This run uses the ASAP7 PDK with modified .lib files. The gates' delay, capacitance and power values were changed, so the results differ from those of the original ASAP7. The other PDK files (.lef, .gds, wire RC) are unchanged.

==> src/rtl/stereo_framer_pkg.sv <==
// rtl/stereo_framer_pkg.sv - shared framer constants: FSM encoding, sync byte, window depth
package stereo_framer_pkg;

    localparam logic [1:0] ST_HUNT  = 2'd0;
    localparam logic [1:0] ST_GET_L = 2'd1;
    localparam logic [1:0] ST_GET_R = 2'd2;

    localparam logic [7:0] DEFAULT_SYNC_BYTE = 8'hFF;

    localparam int WINDOW_DEPTH = 8;
    localparam int SAMPLE_W     = 8;
    localparam int WINDOW_W     = WINDOW_DEPTH * SAMPLE_W;

endpackage

==> src/rtl/sample_window.sv <==
// rtl/sample_window.sv - 8-deep byte shift register with parallel window output
module sample_window
    import stereo_framer_pkg::*;
(
    input  logic                clk,
    input  logic                rst,
    input  logic                shift_en_i,
    input  logic [SAMPLE_W-1:0] sample_i,
    output logic [WINDOW_W-1:0] window_o
);

    logic [WINDOW_W-1:0] window_q;
    logic [WINDOW_W-1:0] window_d;

    // Newest sample enters the low byte; the oldest falls off the top.
    always_comb begin
        window_d = window_q;
        if (shift_en_i) begin
            window_d = {window_q[WINDOW_W-SAMPLE_W-1:0], sample_i};
        end
    end

    // Window register.
    always_ff @(posedge clk) begin
        if (rst) begin
            window_q <= '0;
        end else begin
            window_q <= window_d;
        end
    end

    assign window_o = window_q;

endmodule

==> src/rtl/stereo_framer.sv <==
// rtl/stereo_framer.sv - SYNC/L/R byte-stream framer feeding two sample windows
module stereo_framer
    import stereo_framer_pkg::*;
#(
    parameter logic [7:0] SYNC_BYTE = DEFAULT_SYNC_BYTE,
    parameter int          TIMEOUT   = 1_000_000
) (
    input  logic        clk,
    input  logic        rst,
    input  logic [7:0]  data_in,
    input  logic        data_valid,
    output logic [63:0] data_left,
    output logic [63:0] data_right,
    output logic        frame_valid,
    output logic        frame_err,
    output logic        locked
);

    localparam int GAP_W = (TIMEOUT < 2) ? 1 : $clog2(TIMEOUT + 1);
    // The gap counter times out on the idle cycle that would bring it to TIMEOUT.
    localparam logic [GAP_W-1:0] GAP_LAST = GAP_W'(TIMEOUT - 1);

    logic [1:0]       state_q, state_d;
    logic [7:0]       pend_l_q, pend_l_d;
    logic [GAP_W-1:0] gap_q, gap_d;
    logic             frame_valid_q, frame_valid_d;
    logic             frame_err_q, frame_err_d;
    logic             locked_q, locked_d;

    logic             is_sync;

    assign is_sync = (data_in == SYNC_BYTE);

    // Next-state logic: framing FSM, gap timer, pulse and lock generation.
    always_comb begin
        state_d       = state_q;
        pend_l_d      = pend_l_q;
        gap_d         = gap_q;
        frame_valid_d = 1'b0;
        frame_err_d   = 1'b0;

        case (state_q)
            ST_HUNT: begin
                gap_d = '0;
                if (data_valid && is_sync) begin
                    state_d = ST_GET_L;
                end
            end
            ST_GET_L, ST_GET_R: begin
                if (data_valid) begin
                    // A byte arriving on the timeout cycle is still accepted.
                    gap_d = '0;
                    if (is_sync) begin
                        // Unexpected sync restarts the frame.
                        frame_err_d = 1'b1;
                        pend_l_d    = '0;
                        state_d     = ST_GET_L;
                    end else if (state_q == ST_GET_L) begin
                        pend_l_d = data_in;
                        state_d  = ST_GET_R;
                    end else begin
                        frame_valid_d = 1'b1;
                        pend_l_d      = '0;
                        state_d       = ST_HUNT;
                    end
                end else if (gap_q >= GAP_LAST) begin
                    frame_err_d = 1'b1;
                    pend_l_d    = '0;
                    gap_d       = '0;
                    state_d     = ST_HUNT;
                end else begin
                    gap_d = gap_q + 1'b1;
                end
            end
            default: begin
                state_d  = ST_HUNT;
                pend_l_d = '0;
                gap_d    = '0;
            end
        endcase

        locked_d = locked_q;
        if (frame_err_d) begin
            locked_d = 1'b0;
        end else if (frame_valid_d) begin
            locked_d = 1'b1;
        end
    end

    // Control and status registers.
    always_ff @(posedge clk) begin
        if (rst) begin
            state_q       <= ST_HUNT;
            pend_l_q      <= '0;
            gap_q         <= '0;
            frame_valid_q <= 1'b0;
            frame_err_q   <= 1'b0;
            locked_q      <= 1'b0;
        end else begin
            state_q       <= state_d;
            pend_l_q      <= pend_l_d;
            gap_q         <= gap_d;
            frame_valid_q <= frame_valid_d;
            frame_err_q   <= frame_err_d;
            locked_q      <= locked_d;
        end
    end

    // Both windows shift together on the R byte, so they always stay paired.
    sample_window u_win_left (
        .clk        (clk),
        .rst        (rst),
        .shift_en_i (frame_valid_d),
        .sample_i   (pend_l_q),
        .window_o   (data_left)
    );

    sample_window u_win_right (
        .clk        (clk),
        .rst        (rst),
        .shift_en_i (frame_valid_d),
        .sample_i   (data_in),
        .window_o   (data_right)
    );

    assign frame_valid = frame_valid_q;
    assign frame_err   = frame_err_q;
    assign locked      = locked_q;

endmodule

==> config.mk <==
export PLATFORM = asap7
export DESIGN_NAME = stereo_framer
export DESIGN_NICKNAME = d
export VERILOG_FILES = /design/src/rtl/stereo_framer_pkg.sv /design/src/rtl/sample_window.sv /design/src/rtl/stereo_framer.sv
export SDC_FILE = /design/constraint.sdc
export NUM_CORES = 1
export LEC_CHECK = 0
export BUFFER_PORTS_ARGS = -buffer_cell BUFx2_ASAP7_75t_R
export CORE_ASPECT_RATIO = 0.8
export CORE_MARGIN = 1
export CORE_UTILIZATION = 60
export CORNER = TC
export CTS_CLUSTER_DIAMETER = 50
export DETAILED_ROUTE_END_ITERATION = 8
export PLACE_DENSITY = 0.86
export REMOVE_ABC_BUFFERS = 1
export SYNTH_ARGS = -nofsm -noshare
export SYNTH_HDL_FRONTEND = slang
export SYNTH_HIERARCHICAL = 1
export SYNTH_MINIMUM_KEEP_SIZE = 0
export SYNTH_SLANG_ARGS = --single-unit
export TC_NLDM_LIB_FILES = /design/modified/asap7sc7p5t_AO_RVT_TT_nldm_211120.lib /design/modified/asap7sc7p5t_INVBUF_RVT_TT_nldm_220122.lib /design/modified/asap7sc7p5t_OA_RVT_TT_nldm_211120.lib /design/modified/asap7sc7p5t_SIMPLE_RVT_TT_nldm_211120.lib /design/modified/asap7sc7p5t_SEQ_RVT_TT_nldm_220123.lib
==> constraint.sdc <==
# times in ps, capacitances in fF
create_clock -name clk -period 330 [get_ports clk]
set_input_delay 33 -clock clk [delete_from_list [all_inputs] [get_ports clk]]
set_output_delay 33 -clock clk [all_outputs]
set_load 2 [all_outputs]
==> asap7_excerpts/config.mk <==
# Excerpt of asap7/config.mk
# A value set with ?= is a default, which the design's own settings replace.
export DONT_USE_CELLS          = *x1p*_ASAP7* *xp*_ASAP7*
export DONT_USE_CELLS          += SDF* ICG*
export IO_PLACER_H             ?= M4
export IO_PLACER_V             ?= M5
export PLACE_DENSITY ?= 0.60
export MIN_ROUTING_LAYER       ?= M2
export MIN_CLK_ROUTING_LAYER   ?= M4
export MAX_ROUTING_LAYER       ?= M7
==> asap7_excerpts/tech.lef <==
# Excerpt of asap7/lef/asap7_tech_1x_201209.lef
LAYER M2
  TYPE ROUTING ;
  DIRECTION HORIZONTAL ;
  WIDTH 0.018 ;
  PITCH 0.045 0.036 ;
END M2
LAYER M3
  TYPE ROUTING ;
  DIRECTION VERTICAL ;
  PITCH 0.036 ;
  WIDTH 0.018 ;
END M3
LAYER M4
  TYPE ROUTING ;
  DIRECTION HORIZONTAL ;
  PITCH 0.048 ;
  WIDTH 0.024 ;
END M4
LAYER M5
  TYPE ROUTING ;
  DIRECTION VERTICAL ;
  PITCH 0.048 ;
  WIDTH 0.024 ;
END M5
LAYER M6
  TYPE ROUTING ;
  DIRECTION HORIZONTAL ;
  PITCH 0.064 ;
  WIDTH 0.032 ;
END M6
LAYER M7
  TYPE ROUTING ;
  DIRECTION VERTICAL ;
  PITCH 0.064 ;
  WIDTH 0.032 ;
  TYPE ROUTING ;
  DIRECTION VERTICAL ;
END M7
# Excerpt of asap7/lef/asap7sc7p5t_28_R_1x_220121a.lef
SITE asap7sc7p5t
  CLASS CORE ;
  SIZE 0.054 BY 0.270 ;
END asap7sc7p5t
==> asap7_excerpts/setRC.tcl <==
# Excerpt of asap7/setRC.tcl
# Resistance in kohm and capacitance in fF, per um of wire. Final timing uses extracted values instead.
set_layer_rc -layer M2 -resistance 4.62311E-02 -capacitance 1.84542E-01
set_layer_rc -layer M3 -resistance 3.63251E-02 -capacitance 1.53955E-01
set_layer_rc -layer M4 -resistance 2.03083E-02 -capacitance 1.89434E-01
set_layer_rc -layer M5 -resistance 1.93005E-02 -capacitance 1.71593E-01
set_layer_rc -layer M6 -resistance 1.18619E-02 -capacitance 1.76146E-01
set_layer_rc -layer M7 -resistance 1.25311E-02 -capacitance 1.47030E-01
set_wire_rc -signal -resistance 3.23151E-02 -capacitance 1.73323E-01
set_wire_rc -clock -resistance 5.13971E-02 -capacitance 1.44549E-01
==> asap7_excerpts/modified/cells.lib <==
/* modified .lib: these are not the original PDK's values */
/* An excerpt, not the whole library; the values are the modified ones that the flow read. It holds,
   for a selection of cell families, the type with the most total area after synthesis of the first
   run. Some cells of the worst setup path after synthesis of the first run are included. Delay
   tables are given for some arcs of that path, cut to the rows and columns near its slews and
   loads. Where several tables fit an arc's edges, the slowest sets its delay; tables that set no
   delay on this path are left out. The other tables are samples, cut to their first index points.
   All files have the units and conditions of the first. Other cells, attributes and tables are
   omitted. */
/* /design/modified/asap7sc7p5t_AO_RVT_TT_nldm_211120.lib (modified) */
library (asap7sc7p5t_AO_RVT_TT_nldm_211120) {
  delay_model : table_lookup;
  capacitive_load_unit (1,ff);
  leakage_power_unit : "1pW";
  time_unit : "1ps";
  voltage_unit : "1V";
  nom_voltage : 0.7;
  lu_table_template (delay_template_7x7_x1) {
    variable_1 : input_net_transition;
    variable_2 : total_output_net_capacitance;
  }
  cell (AO32x1_ASAP7_75t_R) {
    area : 0.11664;
    leakage_power () {
      value : 253.359;
    }
    pin (Y) {
      direction : output;
      function : "(A1 * A2 * A3) + (B1 * B2)";
      timing () {
        related_pin : "A1";
        timing_sense : positive_unate;
        timing_type : combinational;
        cell_rise (delay_template_7x7_x1) {
          index_1 ("5, 10");
          index_2 ("0.72, 1.44");
          values ( \
            "21.0077, 24.4919", \
            "22.2354, 25.7706" \
          );
        }
      }
    }
    pin (A1) {
      direction : input;
      capacitance : 0.612927;
    }
    pin (A2) {
      direction : input;
      capacitance : 0.508584;
    }
    pin (A3) {
      direction : input;
      capacitance : 0.567699;
    }
    pin (B1) {
      direction : input;
      capacitance : 0.540522;
    }
    pin (B2) {
      direction : input;
      capacitance : 0.489382;
    }
  }
}
/* /design/modified/asap7sc7p5t_INVBUF_RVT_TT_nldm_220122.lib (modified) */
library (asap7sc7p5t_INVBUF_RVT_TT_nldm_211120) {
  lu_table_template (delay_template_7x7_x1) {
    variable_1 : input_net_transition;
    variable_2 : total_output_net_capacitance;
  }
  cell (BUFx12f_ASAP7_75t_R) {
    area : 0.26244;
    leakage_power () {
      value : 1563.42;
    }
    pin (Y) {
      direction : output;
      function : "A";
    }
    pin (A) {
      direction : input;
      capacitance : 2.78803;
    }
  }
  cell (BUFx3_ASAP7_75t_R) {
    area : 0.08748;
    pin (Y) {
      direction : output;
      function : "A";
      timing () {
        related_pin : "A";
        timing_sense : positive_unate;
        timing_type : combinational;
        cell_fall (delay_template_7x7_x1) {
          index_1 ("10, 20");
          index_2 ("1.44, 2.88, 5.76");
          values ( \
            "12.833, 14.3965, 17.0265", \
            "15.4157, 16.9655, 19.581" \
          );
        }
      }
    }
    pin (A) {
      direction : input;
      capacitance : 0.749212;
    }
  }
  cell (INVx1_ASAP7_75t_R) {
    area : 0.04374;
    leakage_power () {
      value : 68.5528;
    }
    pin (Y) {
      direction : output;
      function : "!A";
      timing () {
        related_pin : "A";
        timing_sense : negative_unate;
        timing_type : combinational;
        cell_rise (delay_template_7x7_x1) {
          index_1 ("5, 10");
          index_2 ("0.72, 1.44");
          values ( \
            "6.69994, 9.54601", \
            "8.43838, 11.2674" \
          );
        }
      }
    }
    pin (A) {
      direction : input;
      capacitance : 0.576533;
    }
  }
}
/* /design/modified/asap7sc7p5t_OA_RVT_TT_nldm_211120.lib (modified) */
library (asap7sc7p5t_OA_RVT_TT_nldm_211120) {
  lu_table_template (delay_template_7x7_x1) {
    variable_1 : input_net_transition;
    variable_2 : total_output_net_capacitance;
  }
  power_lut_template (power_template_7x7_x1) {
    variable_1 : input_transition_time;
    variable_2 : total_output_net_capacitance;
  }
  cell (OA211x2_ASAP7_75t_R) {
    area : 0.11664;
    leakage_power () {
      value : 304.216;
    }
    pin (Y) {
      direction : output;
      function : "(A1 * B * C) + (A2 * B * C)";
      timing () {
        related_pin : "A1";
        timing_sense : positive_unate;
        timing_type : combinational;
        cell_rise (delay_template_7x7_x1) {
          index_1 ("5, 10, 20");
          index_2 ("1.44, 2.88, 5.76");
          values ( \
            "17.453, 20.2305, 24.8679", \
            "18.3877, 21.1688, 25.8007", \
            "20.4411, 23.2121, 27.8303" \
          );
        }
      }
      internal_power () {
        related_pin : "C";
        when : "(!A1 * A2 * B)";
        rise_power (power_template_7x7_x1) {
          index_1 ("5, 10");
          index_2 ("1.44, 2.88");
          values ( \
            "0.191574, 0.197866", \
            "0.189567, 0.196001" \
          );
        }
      }
    }
    pin (A1) {
      direction : input;
      capacitance : 0.595472;
    }
    pin (A2) {
      direction : input;
      capacitance : 0.630628;
    }
    pin (B) {
      direction : input;
      capacitance : 0.480451;
    }
    pin (C) {
      direction : input;
      capacitance : 0.493434;
    }
  }
}
/* /design/modified/asap7sc7p5t_SIMPLE_RVT_TT_nldm_211120.lib (modified) */
library (asap7sc7p5t_SIMPLE_RVT_TT_nldm_211120) {
  lu_table_template (delay_template_7x7_x1) {
    variable_1 : input_net_transition;
    variable_2 : total_output_net_capacitance;
  }
  power_lut_template (power_template_7x7_x1) {
    variable_1 : input_transition_time;
    variable_2 : total_output_net_capacitance;
  }
  cell (AND2x2_ASAP7_75t_R) {
    area : 0.08748;
    pin (Y) {
      direction : output;
      function : "(A * B)";
      timing () {
        related_pin : "B";
        timing_sense : positive_unate;
        timing_type : combinational;
        cell_rise (delay_template_7x7_x1) {
          index_1 ("5, 10, 20");
          index_2 ("1.44, 2.88");
          values ( \
            "19.969, 23.6897", \
            "21.6733, 25.3868", \
            "24.8128, 28.499" \
          );
        }
      }
    }
    pin (A) {
      direction : input;
      capacitance : 0.478493;
    }
    pin (B) {
      direction : input;
      capacitance : 0.521059;
    }
  }
  cell (AND3x1_ASAP7_75t_R) {
    area : 0.08748;
    leakage_power () {
      value : 163.231;
    }
    pin (Y) {
      direction : output;
      function : "(A * B * C)";
    }
    pin (A) {
      direction : input;
      capacitance : 0.583857;
    }
    pin (B) {
      direction : input;
      capacitance : 0.547485;
    }
    pin (C) {
      direction : input;
      capacitance : 0.546767;
    }
  }
  cell (MAJx2_ASAP7_75t_R) {
    area : 0.13122;
    leakage_power () {
      value : 534.864;
    }
    pin (Y) {
      direction : output;
      function : "(A * B) + (A * C) + (B * C)";
      timing () {
        related_pin : "A";
        timing_sense : positive_unate;
        timing_type : combinational;
        cell_rise (delay_template_7x7_x1) {
          index_1 ("5, 10");
          index_2 ("1.44, 2.88, 5.76");
          values ( \
            "16.1368, 19.0002, 23.8621", \
            "17.2353, 20.093, 24.9546" \
          );
        }
      }
    }
    pin (A) {
      direction : input;
      capacitance : 0.513951;
    }
    pin (B) {
      direction : input;
      capacitance : 0.969831;
    }
    pin (C) {
      direction : input;
      capacitance : 0.824749;
    }
  }
  cell (NAND2x1_ASAP7_75t_R) {
    area : 0.08748;
    leakage_power () {
      value : 162.399;
    }
    pin (Y) {
      direction : output;
      function : "(!A) + (!B)";
      timing () {
        related_pin : "A";
        timing_sense : negative_unate;
        timing_type : combinational;
        cell_rise (delay_template_7x7_x1) {
          index_1 ("5, 10, 20");
          index_2 ("0.72, 1.44, 2.88");
          values ( \
            "9.02808, 11.6069, 16.6368", \
            "10.5205, 13.184, 18.1971", \
            "13.7031, 16.3164, 21.3916" \
          );
        }
      }
      internal_power () {
        related_pin : "B";
        rise_power (power_template_7x7_x1) {
          index_1 ("5, 10");
          index_2 ("0.72, 1.44, 2.88");
          values ( \
            "0.1842, 0.191528, 0.197462", \
            "0.176954, 0.182695, 0.189335" \
          );
        }
      }
    }
    pin (A) {
      direction : input;
      capacitance : 0.990183;
    }
    pin (B) {
      direction : input;
      capacitance : 0.990331;
    }
  }
  cell (NOR2x1_ASAP7_75t_R) {
    area : 0.08748;
    leakage_power () {
      value : 210.081;
    }
    pin (Y) {
      direction : output;
      function : "(!A * !B)";
      timing () {
        related_pin : "A";
        timing_sense : negative_unate;
        timing_type : combinational;
        cell_rise (delay_template_7x7_x1) {
          index_1 ("5, 10, 20");
          index_2 ("0.72, 1.44, 2.88");
          values ( \
            "8.16661, 10.6354, 15.4988", \
            "9.48967, 11.9779, 16.8667", \
            "11.5903, 14.3591, 19.2741" \
          );
        }
      }
    }
    pin (A) {
      direction : input;
      capacitance : 0.941278;
    }
    pin (B) {
      direction : input;
      capacitance : 0.956149;
    }
  }
  cell (OR3x1_ASAP7_75t_R) {
    area : 0.08748;
    leakage_power () {
      value : 194.609;
    }
    pin (Y) {
      direction : output;
      function : "(A) + (B) + (C)";
    }
    pin (A) {
      direction : input;
      capacitance : 0.538273;
    }
    pin (B) {
      direction : input;
      capacitance : 0.503286;
    }
    pin (C) {
      direction : input;
      capacitance : 0.503547;
    }
  }
  cell (OR4x1_ASAP7_75t_R) {
    area : 0.10206;
    pin (Y) {
      direction : output;
      function : "(A) + (B) + (C) + (D)";
      timing () {
        related_pin : "C";
        timing_sense : positive_unate;
        timing_type : combinational;
        cell_fall (delay_template_7x7_x1) {
          index_1 ("5, 10, 20, 40");
          index_2 ("2.88, 5.76");
          values ( \
            "36.3894, 44.9959", \
            "37.2057, 45.8128", \
            "38.7804, 47.3957", \
            "41.7713, 50.3694" \
          );
        }
      }
    }
    pin (A) {
      direction : input;
      capacitance : 0.542519;
    }
    pin (B) {
      direction : input;
      capacitance : 0.502188;
    }
    pin (C) {
      direction : input;
      capacitance : 0.498477;
    }
    pin (D) {
      direction : input;
      capacitance : 0.516181;
    }
  }
  cell (OR4x2_ASAP7_75t_R) {
    area : 0.11664;
    pin (Y) {
      direction : output;
      function : "(A) + (B) + (C) + (D)";
      timing () {
        related_pin : "B";
        timing_sense : positive_unate;
        timing_type : combinational;
        cell_fall (delay_template_7x7_x1) {
          index_1 ("10, 20");
          index_2 ("2.88, 5.76");
          values ( \
            "38.1318, 43.8941", \
            "39.8045, 45.5827" \
          );
        }
      }
    }
    pin (A) {
      direction : input;
      capacitance : 0.540769;
    }
    pin (B) {
      direction : input;
      capacitance : 0.501935;
    }
    pin (C) {
      direction : input;
      capacitance : 0.498975;
    }
    pin (D) {
      direction : input;
      capacitance : 0.514822;
    }
  }
  cell (XOR2x2_ASAP7_75t_R) {
    area : 0.16038;
    leakage_power () {
      value : 315.869;
    }
    pin (Y) {
      direction : output;
      function : "(A * !B) + (!A * B)";
      timing () {
        related_pin : "B";
        timing_sense : negative_unate;
        timing_type : combinational;
        when : "A";
        cell_rise (delay_template_7x7_x1) {
          index_1 ("10, 20, 40");
          index_2 ("1.44, 2.88");
          values ( \
            "29.4764, 32.7363", \
            "32.4559, 35.7154", \
            "37.5095, 40.8256" \
          );
        }
      }
    }
    pin (A) {
      direction : input;
      capacitance : 1.0958;
    }
    pin (B) {
      direction : input;
      capacitance : 1.15672;
    }
  }
}
/* /design/modified/asap7sc7p5t_SEQ_RVT_TT_nldm_220123.lib (modified) */
library (asap7sc7p5t_SEQ_RVT_TT_nldm_220123) {
  lu_table_template (delay_template_7x7) {
    variable_1 : input_net_transition;
    variable_2 : total_output_net_capacitance;
  }
  power_lut_template (passive_power_template_7x1) {
    variable_1 : input_transition_time;
  }
  cell (DFFHQNx1_ASAP7_75t_R) {
    area : 0.2916;
    leakage_power () {
      value : 464.069;
    }
    pin (QN) {
      direction : output;
      function : "IQN";
      timing () {
        related_pin : "CLK";
        timing_sense : non_unate;
        timing_type : rising_edge;
        cell_fall (delay_template_7x7) {
          index_1 ("5, 10, 20");
          index_2 ("2.88, 5.76");
          values ( \
            "40.0825, 48.5324", \
            "41.2645, 49.7147", \
            "43.4889, 51.9412" \
          );
        }
      }
    }
    pin (CLK) {
      direction : input;
      capacitance : 0.408273;
      internal_power () {
        when : "(!D * !QN)";
        fall_power (passive_power_template_7x1) {
          index_1 ("5, 10, 20");
          values ( \
            "0.436116, 0.433508, 0.429025" \
          );
        }
      }
    }
    pin (D) {
      direction : input;
      capacitance : 0.480587;
    }
    ff (IQN,IQNN) {
      clocked_on : "CLK";
      next_state : "!D";
    }
  }
}
Results with the modified .lib:
Cells and area after synthesis of the first run, for the excerpt's cell types
- instances and area (cell type ; number ; area (um2)):
    DFFHQNx1 ; 161 ; 46.948
    OA211x2 ; 116 ; 13.530
    NAND2x1 ; 126 ; 11.022
    INVx1 ; 147 ; 6.430
    BUFx12f ; 12 ; 3.149
    AND3x1 ; 20 ; 1.750
    AND2x2 ; 19 ; 1.662
    NOR2x1 ; 17 ; 1.487
    AO32x1 ; 9 ; 1.050
    OR3x1 ; 8 ; 0.700
    XOR2x2 ; 4 ; 0.642
    BUFx3 ; 7 ; 0.612
    OR4x1 ; 5 ; 0.510
    OR4x2 ; 2 ; 0.233
    MAJx2 ; 1 ; 0.131
    types not in the excerpt (17) ; 66 ; 6.576
    all cells ; 720 ; 96.432

Cell delays on the worst setup path before layout of the first run
OpenSTA, ideal clock, no wires.
- path type: register -> register
- clock arrival at the launching flip-flop: 0.0 ps
- arc by arc (cell type ; arc ; transitions ; slew at the input (ps) ; output load (fF) ; arc delay (ps) ; output arrival (ps)):
    DFFHQNx1 ; CLK->QN ; rise->fall ; 0.0 ; 4.02 ; 42.3 ; 42.3
    OR5x1 ; A->Y ; fall->fall ; 28.7 ; 0.75 ; 32.9 ; 75.2
    BUFx3 ; A->Y ; fall->fall ; 12.8 ; 5.41 ; 17.4 ; 92.6
    OR4x2 ; B->Y ; fall->fall ; 11.7 ; 3.52 ; 39.7 ; 132.3
    OR4x1 ; C->Y ; fall->fall ; 19.4 ; 3.35 ; 40.1 ; 172.4
    XOR2x2 ; B->Y ; fall->rise ; 24.8 ; 0.52 ; 31.6 ; 203.9
    AND2x2 ; B->Y ; rise->rise ; 7.7 ; 0.48 ; 18.4 ; 222.4
- arrival time: 222.4 ps
- data required time: 318.8 ps
- setup slack: 96.4 ps

Results with the modified .lib:
==> results of run 1 <==
-- registers in the layout, indices dropped and copies added (netlist names) --
signal and flops:
gap_q 20, frame_valid 1, u_win_left/window_o 64, u_win_right/window_o 64
pend_l_q 8, frame_err 1, state_q 2, locked 1
-- cells by family (layout without fill, tap and decap cells) --
group | after synthesis | count (layout) | synth area share (%)
simple gates | 211 | 211 | 19.6
buf+inv | 193 | 338 | 12.9
xor+xnor | 4 | 4 | 0.665
flops | 161 | 161 | 48.7
fa+ha+maj | 1 | 1 | 0.136
compound gates | 150 | 150 | 18.0
-- area by class of cell --
class | instances | area, sq um | area share (%)
flip-flops and latches | 161 | 46.9 | 42.6
multi-input cells | 366 | 37.1 | 33.6
repair buffers | 157 | 11.8 | 10.7
inverters | 149 | 6.59 | 5.98
clock buffers | 21 | 4.16 | 3.77
well taps | 82 | 2.39 | 2.17
clock inverters | 11 | 1.24 | 1.12
-- through the flow --
stage / util (%) / worst slack [ps] / hold WS, ps
floorplan: - / -708 / 31.9
global placement: 66.7 / 77.5 / 37.6
detailed placement: 66.7 / 68.1 / 38.3
CTS: 70.6 / 76.8 / 4.81
global route: 70.6 / 63.1 / 3.15
finish: 70.6 / 73.7 / 5.51
-- cell usage in the layout (no fill, tap or decap), types with 3 or more instances in the layout --
cell / synthesis / routed
DFFHQNx1: 161 / 161
BUFx2: 21 / 151
INVx1: 147 / 146
NAND2x1: 126 / 126
OA211x2: 116 / 116
AND3x1: 20 / 20
AND2x2: 19 / 19
BUFx10: 0 / 18
OA21x2: 17 / 17
NOR2x1: 17 / 17
AO32x1: 9 / 9
OR3x1: 8 / 8
OR4x1: 5 / 5
INVx4: 0 / 4
XOR2x2: 4 / 4
OAI21x1: 4 / 4
AND4x1: 3 / 3
OR2x2: 3 / 3
INVx3: 0 / 3
BUFx3: 7 / 3
-- critical path, cell delays in order (launching register included) --
cell      delay (ps)
DFFHQNx1          49
INVx1             25
OR3x1             35
INVx4             28
BUFx10            35
AND2x2            32
OA21x2            14
-- worst paths after layout --
check	startpoint	slack, ps	depth (start not counted)	end
max reg2reg	state_q[0]	74	6	u_win_right/window_o[2]
min reg2reg	gap_q[19]	38	1	gap_q[19]
max	state_q[0]	74	6	u_win_right/window_o[2]
min	data_in[4]	6	3	pend_l_q[4]
-- power by group --
part           switching (uW)  internal (uW)
sequential              0.126            445
combinational            11.5           4.45
clock                     222            264
-- routing by layer --
| layer | part of all wire, % | vias to the layer above | routed length (microns) |
|---|---|---|---|
| M1 | - | 2589 | - |
| M2 | 38 | 3440 | 656 |
| M3 | 50 | 345 | 873 |
| M4 | 7.9 | 100 | 137 |
| M5 | 3.8 | 0 | 66 |
| M6 | 0 | 0 | 0 |
| M7 | 0 | - | 0 |
-- what timing repair did --
| action | in CTS | in global routing |
|---|---|---|
| hold buffers | 10 | 0 |
| endpoints found under the hold margin | 9 | 0 |
| setup buffers | 0 | 0 |
==> metrics.csv, run 1 <==
stage;metric;value;unit
run_status;status;finished, final reports clean;
logic_synthesis;synth_cell_type_count;32;
clock_network;cts_root_buf;BUFx4;
logic_synthesis;yosysSeqAreaShare;48.7;%
sta;hold_viol_final;0;
detailed_routing;via_per_inst;6.84;
sta;rsz0062_at_grt;false;
logic_synthesis;ys_warn_count;34;
logic_synthesis;syn-cell-area;96.4;sq um
place;place_area;104;sq um
global_routing;grt.overflow.total;0;
sta;setup_tns;0;ps
worst_setup_path;required;381;ps
die;pin_count;142;
detailed_routing;drt-initial-drc-count;263;
die;die_w;16.2;microns
sta;fin_skew;5.84;ps
sta;fin_crit_sh;77.7;%
power_and_ir_drop;p_leak;0.223;uW
detailed_routing;wirelength;1.73;mm
die;die_height;13.3;microns
worst_setup_path;critical_path_class;flop to flop;
detailed_routing;dr_total_vias;6474;
sta;tightest_slew;135;ps
clock_network;cts_resized;0;
global_routing;grt_use_m2;21.7;%
global_routing;track_usage;9.71;%
final_layout;final_nets;863;
logic_synthesis;ys_ff_latch;161;
logic_synthesis;synthArstFlopShare;0;%
die;die_area;216;sq um
die;num_rows;41;
sta;post-route-min-period;256;ps
sta;max-slew-margin-rel;57.8;%
clock_network;cts_tree;done;
clock_network;cts_sinks;161;
final_layout;fillers;759;
clock_network;numCtsBuffers;17;
global_routing;use_m3;19.8;%
global_routing;grt_pass1_wl;2.78;mm
power_and_ir_drop;power;947;uW
die;fp.coreArea;156;sq um
final_layout;diodes;0;
final_layout;stdcell_area;110;sq um
logic_synthesis;ys_top_cells_by_count;161 x DFFHQNx1, 147 x INVx1, 126 x NAND2x1;
place;dp.cells;905;
logic_synthesis;ys.flop_type;DFFHQNx1;
final_layout;final_cell_count_no_fill;947;
die;start_util;61.8;%
worst_hold_path;hp-class;input port to flop;
clock_network;htree_levels;4;
power_and_ir_drop;power.density;8590;nW/um^2
logic_synthesis;yosysTopAreaCellShare;48.7;%
sta;slew_violations;0;
global_routing;gr-usage-m4;2.95;%
worst_setup_path;critPathMaxFanout;81;
worst_setup_path;end_kind;flop;
place;gp_congestion;0.551;
final_layout;area_growth;14.3;%
clock_network;clockBufferDepth;2;
worst_setup_path;worst_setup_path_start_kind;flop;
logic_synthesis;syn_avg_cell_area;0.134;sq um
place;portBuffers;141;
detailed_routing;firstDrtPassIters;4;
place;dp_hpwl;1.24;mm
clock_network;insertion_delay;62;ps
logic_synthesis;synth_most_common_cell;DFFHQNx1;
sta;fmax;3900;MHz
final_layout;drive_above_1_share;41.5;%
worst_setup_path;critPathArrivalTime;308;ps
global_routing;grt.busiest_layer;M2;
global_routing;grt_start_max_net_pins;82;
detailed_routing;drc;0;
detailed_routing;wire_per_inst;1.83;microns
logic_synthesis;synth_area_leaders;DFFHQNx1 49%, OA211x2 14%, NAND2x1 11%;
global_routing;grt_pass1_vias;6032;
sta;setup_viol;0;
flow_run;maxCapViolCount;0;
logic_synthesis;synth.largest_area_cell;DFFHQNx1;
clock_network;clkTransAtPathRegs;11;ps
power_and_ir_drop;peakVddDrop;0.00395;V
detailed_routing;antenna_left;0;
logic_synthesis;synth_cells;720;
No activity file was read; power rests on OpenSTA's default activity.
==> run 2: changes to the inputs <==
Settings changed: ABC_AREA set to 1, CORE_UTILIZATION 60 to 58, PLACE_DENSITY 0.86 to 0.82.
Clock period 330 ps to 260 ps, I/O delays scaled along.
Results with the modified .lib:
==> run 2 against run 1 <==
Highest routed layer unchanged. Largest cell class is now multi-input gates. Die area increased by 25%. Maximum frequency increased by 13%. Register-to-register slack got worse by 41 ps. Cell count increased by 22%. Flip-flop and latch count unchanged. Final area increased by 25%. Clock skew increased by 2.0 ps. Critical path depth increased by 2. Non-clock buffer count increased by 26. Setup slack got worse by 41 ps. Sequential power increased by 27%. Clock power increased by 35%.
==> metrics.csv, run 2 <==
stage;metric;value;unit
run_status;status;finished, final reports clean;
power_and_ir_drop;p_clk_share;52.0;%
power_and_ir_drop;power.density;9140;nW/um^2
sta;max-slew-margin-rel;69.0;%
logic_synthesis;syn-cell-area;120;sq um
power_and_ir_drop;power;1260;uW
clock_network;cts_setup_buffers;0;
power_and_ir_drop;seqPwrFrac;44.7;%
clock_network;cts_sinks;161;
detailed_routing;firstDrtPassIters;4;
die;num_rows;47;
place;gp_congestion;0.537;
logic_synthesis;ys_warn_count;34;
final_layout;final_cell_mix;165 x NOR2x1, 161 x DFFHQNx1, 153 x BUFx2;
power_and_ir_drop;power.internal;929;uW
worst_setup_path;path_cells;INVx2, NOR2x1, INVx1, NOR2x1, INVx5, BUFx3, NOR2x1, NOR2x2;
worst_setup_path;path_depth;8;
die;fp.coreArea;204;sq um
clock_network;clockBufferDepth;2;
sta;setup_viol;0;
worst_setup_path;r2r_slack;32;ps
worst_setup_path;critPathArrivalTime;278;ps
global_routing;grt_pass1_vias;6741;
detailed_routing;drt-initial-drc-count;99;
final_layout;diodes;0;
clock_network;insertion_delay;62;ps
final_layout;stdcell_area;138;sq um
clock_network;cts_resized;0;
detailed_routing;wirelength;1.87;mm
worst_setup_path;critPathMaxFanout;22;
power_and_ir_drop;p_sw;330;uW
logic_synthesis;synth_area_leaders;DFFHQNx1 39%, NOR2x2 16%, OAI21x1 14%;
global_routing;grt_pass1_wl;3.18;mm
clock_network;cts_root_buf;BUFx4;
place;place_area;131;sq um
global_routing;grt.overflow.total;0;
die;pin_count;142;
sta;fin_crit_sh;87.6;%
logic_synthesis;ys_top_cells_by_count;165 x NOR2x1, 161 x DFFHQNx1, 151 x INVx1;
worst_setup_path;end_kind;flop;
sta;fmax;4390;MHz
detailed_routing;dr_total_vias;7020;
clock_network;cts_tree;done;
clock_network;numCtsBuffers;17;
logic_synthesis;synth.largest_area_cell;DFFHQNx1;
sta;rsz0062_at_grt;false;
logic_synthesis;syn_avg_cell_area;0.135;sq um
final_layout;drive_above_1_share;37.0;%
die;die_area;269;sq um
logic_synthesis;ys_ff_latch;161;
global_routing;grt_start_max_net_pins;30;
sta;hold_viol_final;0;
sta;whs;0.734;ps
detailed_routing;wire_per_inst;1.62;microns
sta;slew_violations;0;
global_routing;track_usage;8.86;%
worst_setup_path;cp_slowest_cell;DFFHQNx1;
worst_hold_path;hp-class;input port to flop;
logic_synthesis;synthArstFlopShare;0;%
worst_setup_path;worst_r2r_path_depth;8;
logic_synthesis;ys.flop_type;DFFHQNx1;
power_and_ir_drop;peakVddDrop;0.00992;V
die;die_w;18.1;microns
power_and_ir_drop;switching_share;26.2;%
worst_setup_path;cp_top_family;buffers and inverters;
logic_synthesis;synth_cells;886;
place;portBuffers;141;
detailed_routing;drc;0;
worst_setup_path;slowest_delay;38;ps
final_layout;area_growth;14.8;%
logic_synthesis;synth_most_common_cell;NOR2x1;
sta;post-route-min-period;228;ps
die;die_height;14.9;microns
detailed_routing;via_per_inst;6.08;
detailed_routing;antenna_left;0;
place;dp_hpwl;1.43;mm
worst_setup_path;crit_buf_inv;4;
worst_setup_path;critical_path_class;flop to flop;
worst_setup_path;cp-endpoint;u_win_left/window_o[40];
worst_setup_path;required;310;ps
flow_run;maxCapViolCount;0;
worst_setup_path;worstSetupStartpoint;state_q[0];
sta;tightest_slew;99.2;ps
die;start_util;59.0;%
worst_setup_path;worst_setup_path_start_kind;flop;
final_layout;final_nets;1058;
power_and_ir_drop;combPwrFrac;3.3;%
worst_setup_path;timing.rr.start;state_q[0];
final_layout;final_common_cell;NOR2x1;
sta;fin_skew;7.80;ps
clock_network;postCtsHoldBufs;11;
logic_synthesis;synth_cell_type_count;32;
final_layout;post-route-util;67.7;%
power_and_ir_drop;p_leak;0.300;uW
logic_synthesis;yosysTopAreaCellShare;39.1;%
clock_network;clkTransAtPathRegs;12;ps
logic_synthesis;yosysSeqAreaShare;39.1;%
worst_setup_path;reg2reg_to;u_win_left/window_o[40];
worst_setup_path;crit_top_cell;NOR2x1;
clock_network;htree_levels;4;
run 2: changes by cell type after synthesis, sizes merged, moves of 15 or more:
| cell | change |
|---|---|
| AND2 | -15 |
| AND3 | -17 |
| NAND2 | -103 |
| NOR2 | +280 |
| OA211 | -115 |
| OAI21 | +139 |
run 2: power by group through the flow:
stage	Sequential, uW	Clock [uW]	Combinational [uW]
final	563	654	41.6
after floorplan	578	0	23.5
after detailed placement	578	0	38.6
after global routing	563	685	43.4
after global placement	578	0	38.6
after CTS	564	661	41.6
run 2: layer usage:
layer,global-route usage (%),up-vias,wire [microns]
M7,0,-,0
M6,0,0,0
M5,1.82,0,47
M4,2.99,90,129
M3,17.3,257,928
M2,21.0,3708,764
M1,-,2965,-
run 2: kinds of logic after synthesis:
group	after synthesis	share of synthesized area, %
simple gates	346	32.5
buf+inv	204	11.0
compound gates	163	15.7
flops	161	39.1
xor+xnor	12	1.62
run 2: cell type report:
class	count	area, sq um
Fill cell	1017	65.7
Multi-Input combinational cell	521	59.9
Sequential cell	161	46.9
Timing Repair Buffer	183	14.8
Inverter	163	7.55
Clock buffer	19	4.24
Tap cell	94	2.74
Clock inverter	13	1.69
run 2: worst min-delay path by stage:
| stage | from | to | slack, ps | cells past startpoint |
|---|---|---|---|---|
| 6_report | data_in[6] | u_win_right/window_o[6] | 0.7 | 4 |
| 5_1_grt | data_in[6] | u_win_right/window_o[6] | 0.4 | 4 |
| 4_1_cts | data_in[6] | u_win_right/window_o[6] | 1 | 4 |
| 3_5_place_dp | gap_q[17] | gap_q[17] | 45 | 3 |
| 3_3_place_gp | gap_q[17] | gap_q[17] | 45 | 3 |
| 2_1_floorplan | rst | pend_l_q[0] | 23 | 1 |
run 2: worst min-delay path: cells and delay by family:
family	cells	cell delay, ps
buf+inv	2	25
simple gates	2	20
run 2: through the flow:
| stage | TNS [ps] | worst slack, ps | std cells |
|---|---|---|---|
| finish | 0 | 32.3 | 1154 |
| global route | 0 | 25.7 | 1154 |
| CTS | 0 | 35.0 | 1153 |
| detailed placement | 0 | 28.4 | 1110 |
| global placement | 0 | 28.9 | 1110 |
| floorplan | -103509 | -805 | 845 |
==> run 3: changes to the inputs <==
Settings changed: CORE_UTILIZATION 58 to 57, SYNTH_HIERARCHICAL 1 to unset, SYNTH_MINIMUM_KEEP_SIZE 0 to unset.
Results with the modified .lib:
==> run 3 against run 2 <==
Clock power decreased by 13%. Sequential power about the same. Synthesized cell count fell by 12%. Final area decreased by 14%. Via count decreased by 5.1%.
==> metrics.csv, run 3 <==
stage;metric;value;unit
run_status;status;finished, final reports clean;
worst_setup_path;critical_path_class;flop to flop;
final_layout;final_cell_mix;260 x OA21x2, 162 x BUFx2, 161 x INVx1, 161 x DFFHQNx1, 43 x NOR2x1;
detailed_routing;drc;0;
die;num_rows;43;
worst_setup_path;end_kind;flop;
global_routing;track_usage;8.97;%
global_routing;grt_pass1_wl;2.81;mm
sta;hold_viol_final;0;
place;portBuffers;141;
logic_synthesis;ys_top_cells_by_count;260 x OA21x2, 162 x INVx1, 161 x DFFHQNx1;
clock_network;cts_sinks;161;
die;die_height;13.9;microns
worst_setup_path;critPathMaxFanout;128;
final_layout;final_cell_count_no_fill;1020;
clock_network;clkTransAtPathRegs;12;ps
sta;rsz0062_at_grt;false;
clock_network;cts_setup_buffers;0;
place;gp_congestion;0.537;
global_routing;grt_start_max_net_pins;129;
logic_synthesis;synth_area_leaders;DFFHQNx1 46%, OA21x2 26%, INVx1 7.0%;
sta;post-route-min-period;224;ps
clock_network;numCtsBuffers;17;
logic_synthesis;yosysTopAreaCellShare;46.2;%
clock_network;cts_tree;done;
final_layout;area_growth;16.9;%
worst_setup_path;required;310;ps
sta;max-slew-margin-rel;64.5;%
detailed_routing;firstDrtPassIters;4;
logic_synthesis;synthArstFlopShare;0;%
logic_synthesis;yosysSeqAreaShare;46.2;%
sta;setup_tns;0;ps
place;dp.cells;968;
power_and_ir_drop;power.density;9830;nW/um^2
detailed_routing;antenna_left;0;
die;die_w;16.9;microns
final_layout;final_nets;933;
sta;fin_crit_sh;86.0;%
logic_synthesis;synth_most_common_cell;OA21x2;
final_layout;fillers;893;
worst_setup_path;worst_setup_path_start_kind;flop;
logic_synthesis;synth.largest_area_cell;DFFHQNx1;
detailed_routing;drt-initial-drc-count;198;
final_layout;diodes;0;
logic_synthesis;ys_warn_count;1;
sta;tightest_slew;114;ps
sta;finalWorstSetupSlack;36.3;ps
logic_synthesis;ys_ff_latch;161;
clock_network;cts_resized;0;
power_and_ir_drop;peakVddDrop;0.00578;V
logic_synthesis;ys.flop_type;DFFHQNx1;
clock_network;postCtsHoldBufs;20;
logic_synthesis;syn_avg_cell_area;0.131;sq um
sta;slew_violations;0;
die;die_area;236;sq um
power_and_ir_drop;p_leak;0.255;uW
place;dpl_worst_slack;39.7;ps
logic_synthesis;syn-cell-area;102;sq um
detailed_routing;wire_per_inst;1.69;microns
worst_hold_path;hp-class;input port to flop;
detailed_routing;wirelength;1.72;mm
sta;fmax;4470;MHz
global_routing;grt_pass1_vias;6042;
detailed_routing;via_per_inst;6.53;
detailed_routing;dr_total_vias;6662;
die;pin_count;142;
sta;fin_skew;4.25;ps
die;fp.coreArea;172;sq um
clock_network;insertion_delay;60;ps
sta;whs;6.48;ps
final_layout;drive_above_1_share;54.4;%
flow_run;maxCapViolCount;0;
die;start_util;58.9;%
clock_network;clockBufferDepth;2;
sta;setup_viol;0;
place;dp_hpwl;1.16;mm
global_routing;grt.overflow.total;0;
final_layout;final_common_cell;OA21x2;
clock_network;cts_root_buf;BUFx4;
logic_synthesis;synth_cells;777;
logic_synthesis;synth_cell_type_count;29;
final_layout;post-route-util;68.9;%
clock_network;htree_levels;4;
worst_setup_path;critPathArrivalTime;274;ps
## run 3: cell types whose count changed after synthesis, sizes merged, moves of 6 or more
cell and delta:
AOI21 -9, BUF +6, NAND2 -7, NOR2 -244, NOR3 +21, OA21 +254, OAI21 -131
## run 3: final timing paths
path / to / cells past startpoint / start / slack [ps]
max: u_win_right.window_o[8] / 7 / state_q[0] / 36
min: u_win_right.window_o[7] / 4 / data_in[7] / 6
max reg2reg: u_win_right.window_o[8] / 7 / state_q[0] / 36
min reg2reg: gap_q[19] / 1 / gap_q[19] / 40
## run 3: cell type report
class	count	area [sq um]	area share, %
inverter	168	7.58	6.38
tap	86	2.51	2.11
clock buffer	21	3.83	3.23
multi-input combinational	401	43.6	36.7
sequential	161	46.9	39.5
timing repair buffer	173	13.5	11.3
clock inverter	10	0.889	0.749
## run 3: worst max-delay path: stages, from the launching register on
cell and delay, ps:
DFFHQNx1 39, INVx3 15, NOR2x1 12, INVx1 14, NOR2x1 27, BUFx24 30, OA21x2 28, OA21x2 14
## run 3: metrics by stage
step / total power (uW) / area [sq um]
after CTS: 1170 / 119
after global routing: 1200 / 119
after floorplan: 594 / 98.0
final: 1170 / 119
after detailed placement: 603 / 113
after global placement: 603 / 113
## run 3: power breakdown
part           switching [uW]  total [uW]  internal [uW]
Combinational            21.7        30.8           8.91
Sequential             0.0931         565            565
Clock                     268         572            304
Total                     290        1170            877
## run 3: cell families (layout without fill, tap and decap cells)
logic type / count (synthesis) / count (layout) / synth area share (%)
XOR/XNOR: 10 / 10 / 1.58
flip-flops: 161 / 161 / 46.2
AO/OA/AOI/OAI: 279 / 279 / 28.4
AND/OR/NAND/NOR: 112 / 112 / 12.9
buffers and inverters: 215 / 372 / 10.9
## run 3: routing by layer
layer	part of all wire (%)	wire, microns	vias up	track usage [%]
M2	41	700	3538	21.9
M4	9.2	158	89	3.66
M7	0	0	-	0
M1	-	-	2733	-
M5	2.9	49	0	2.22
M3	47	811	302	16.4
M6	0	0	0	0
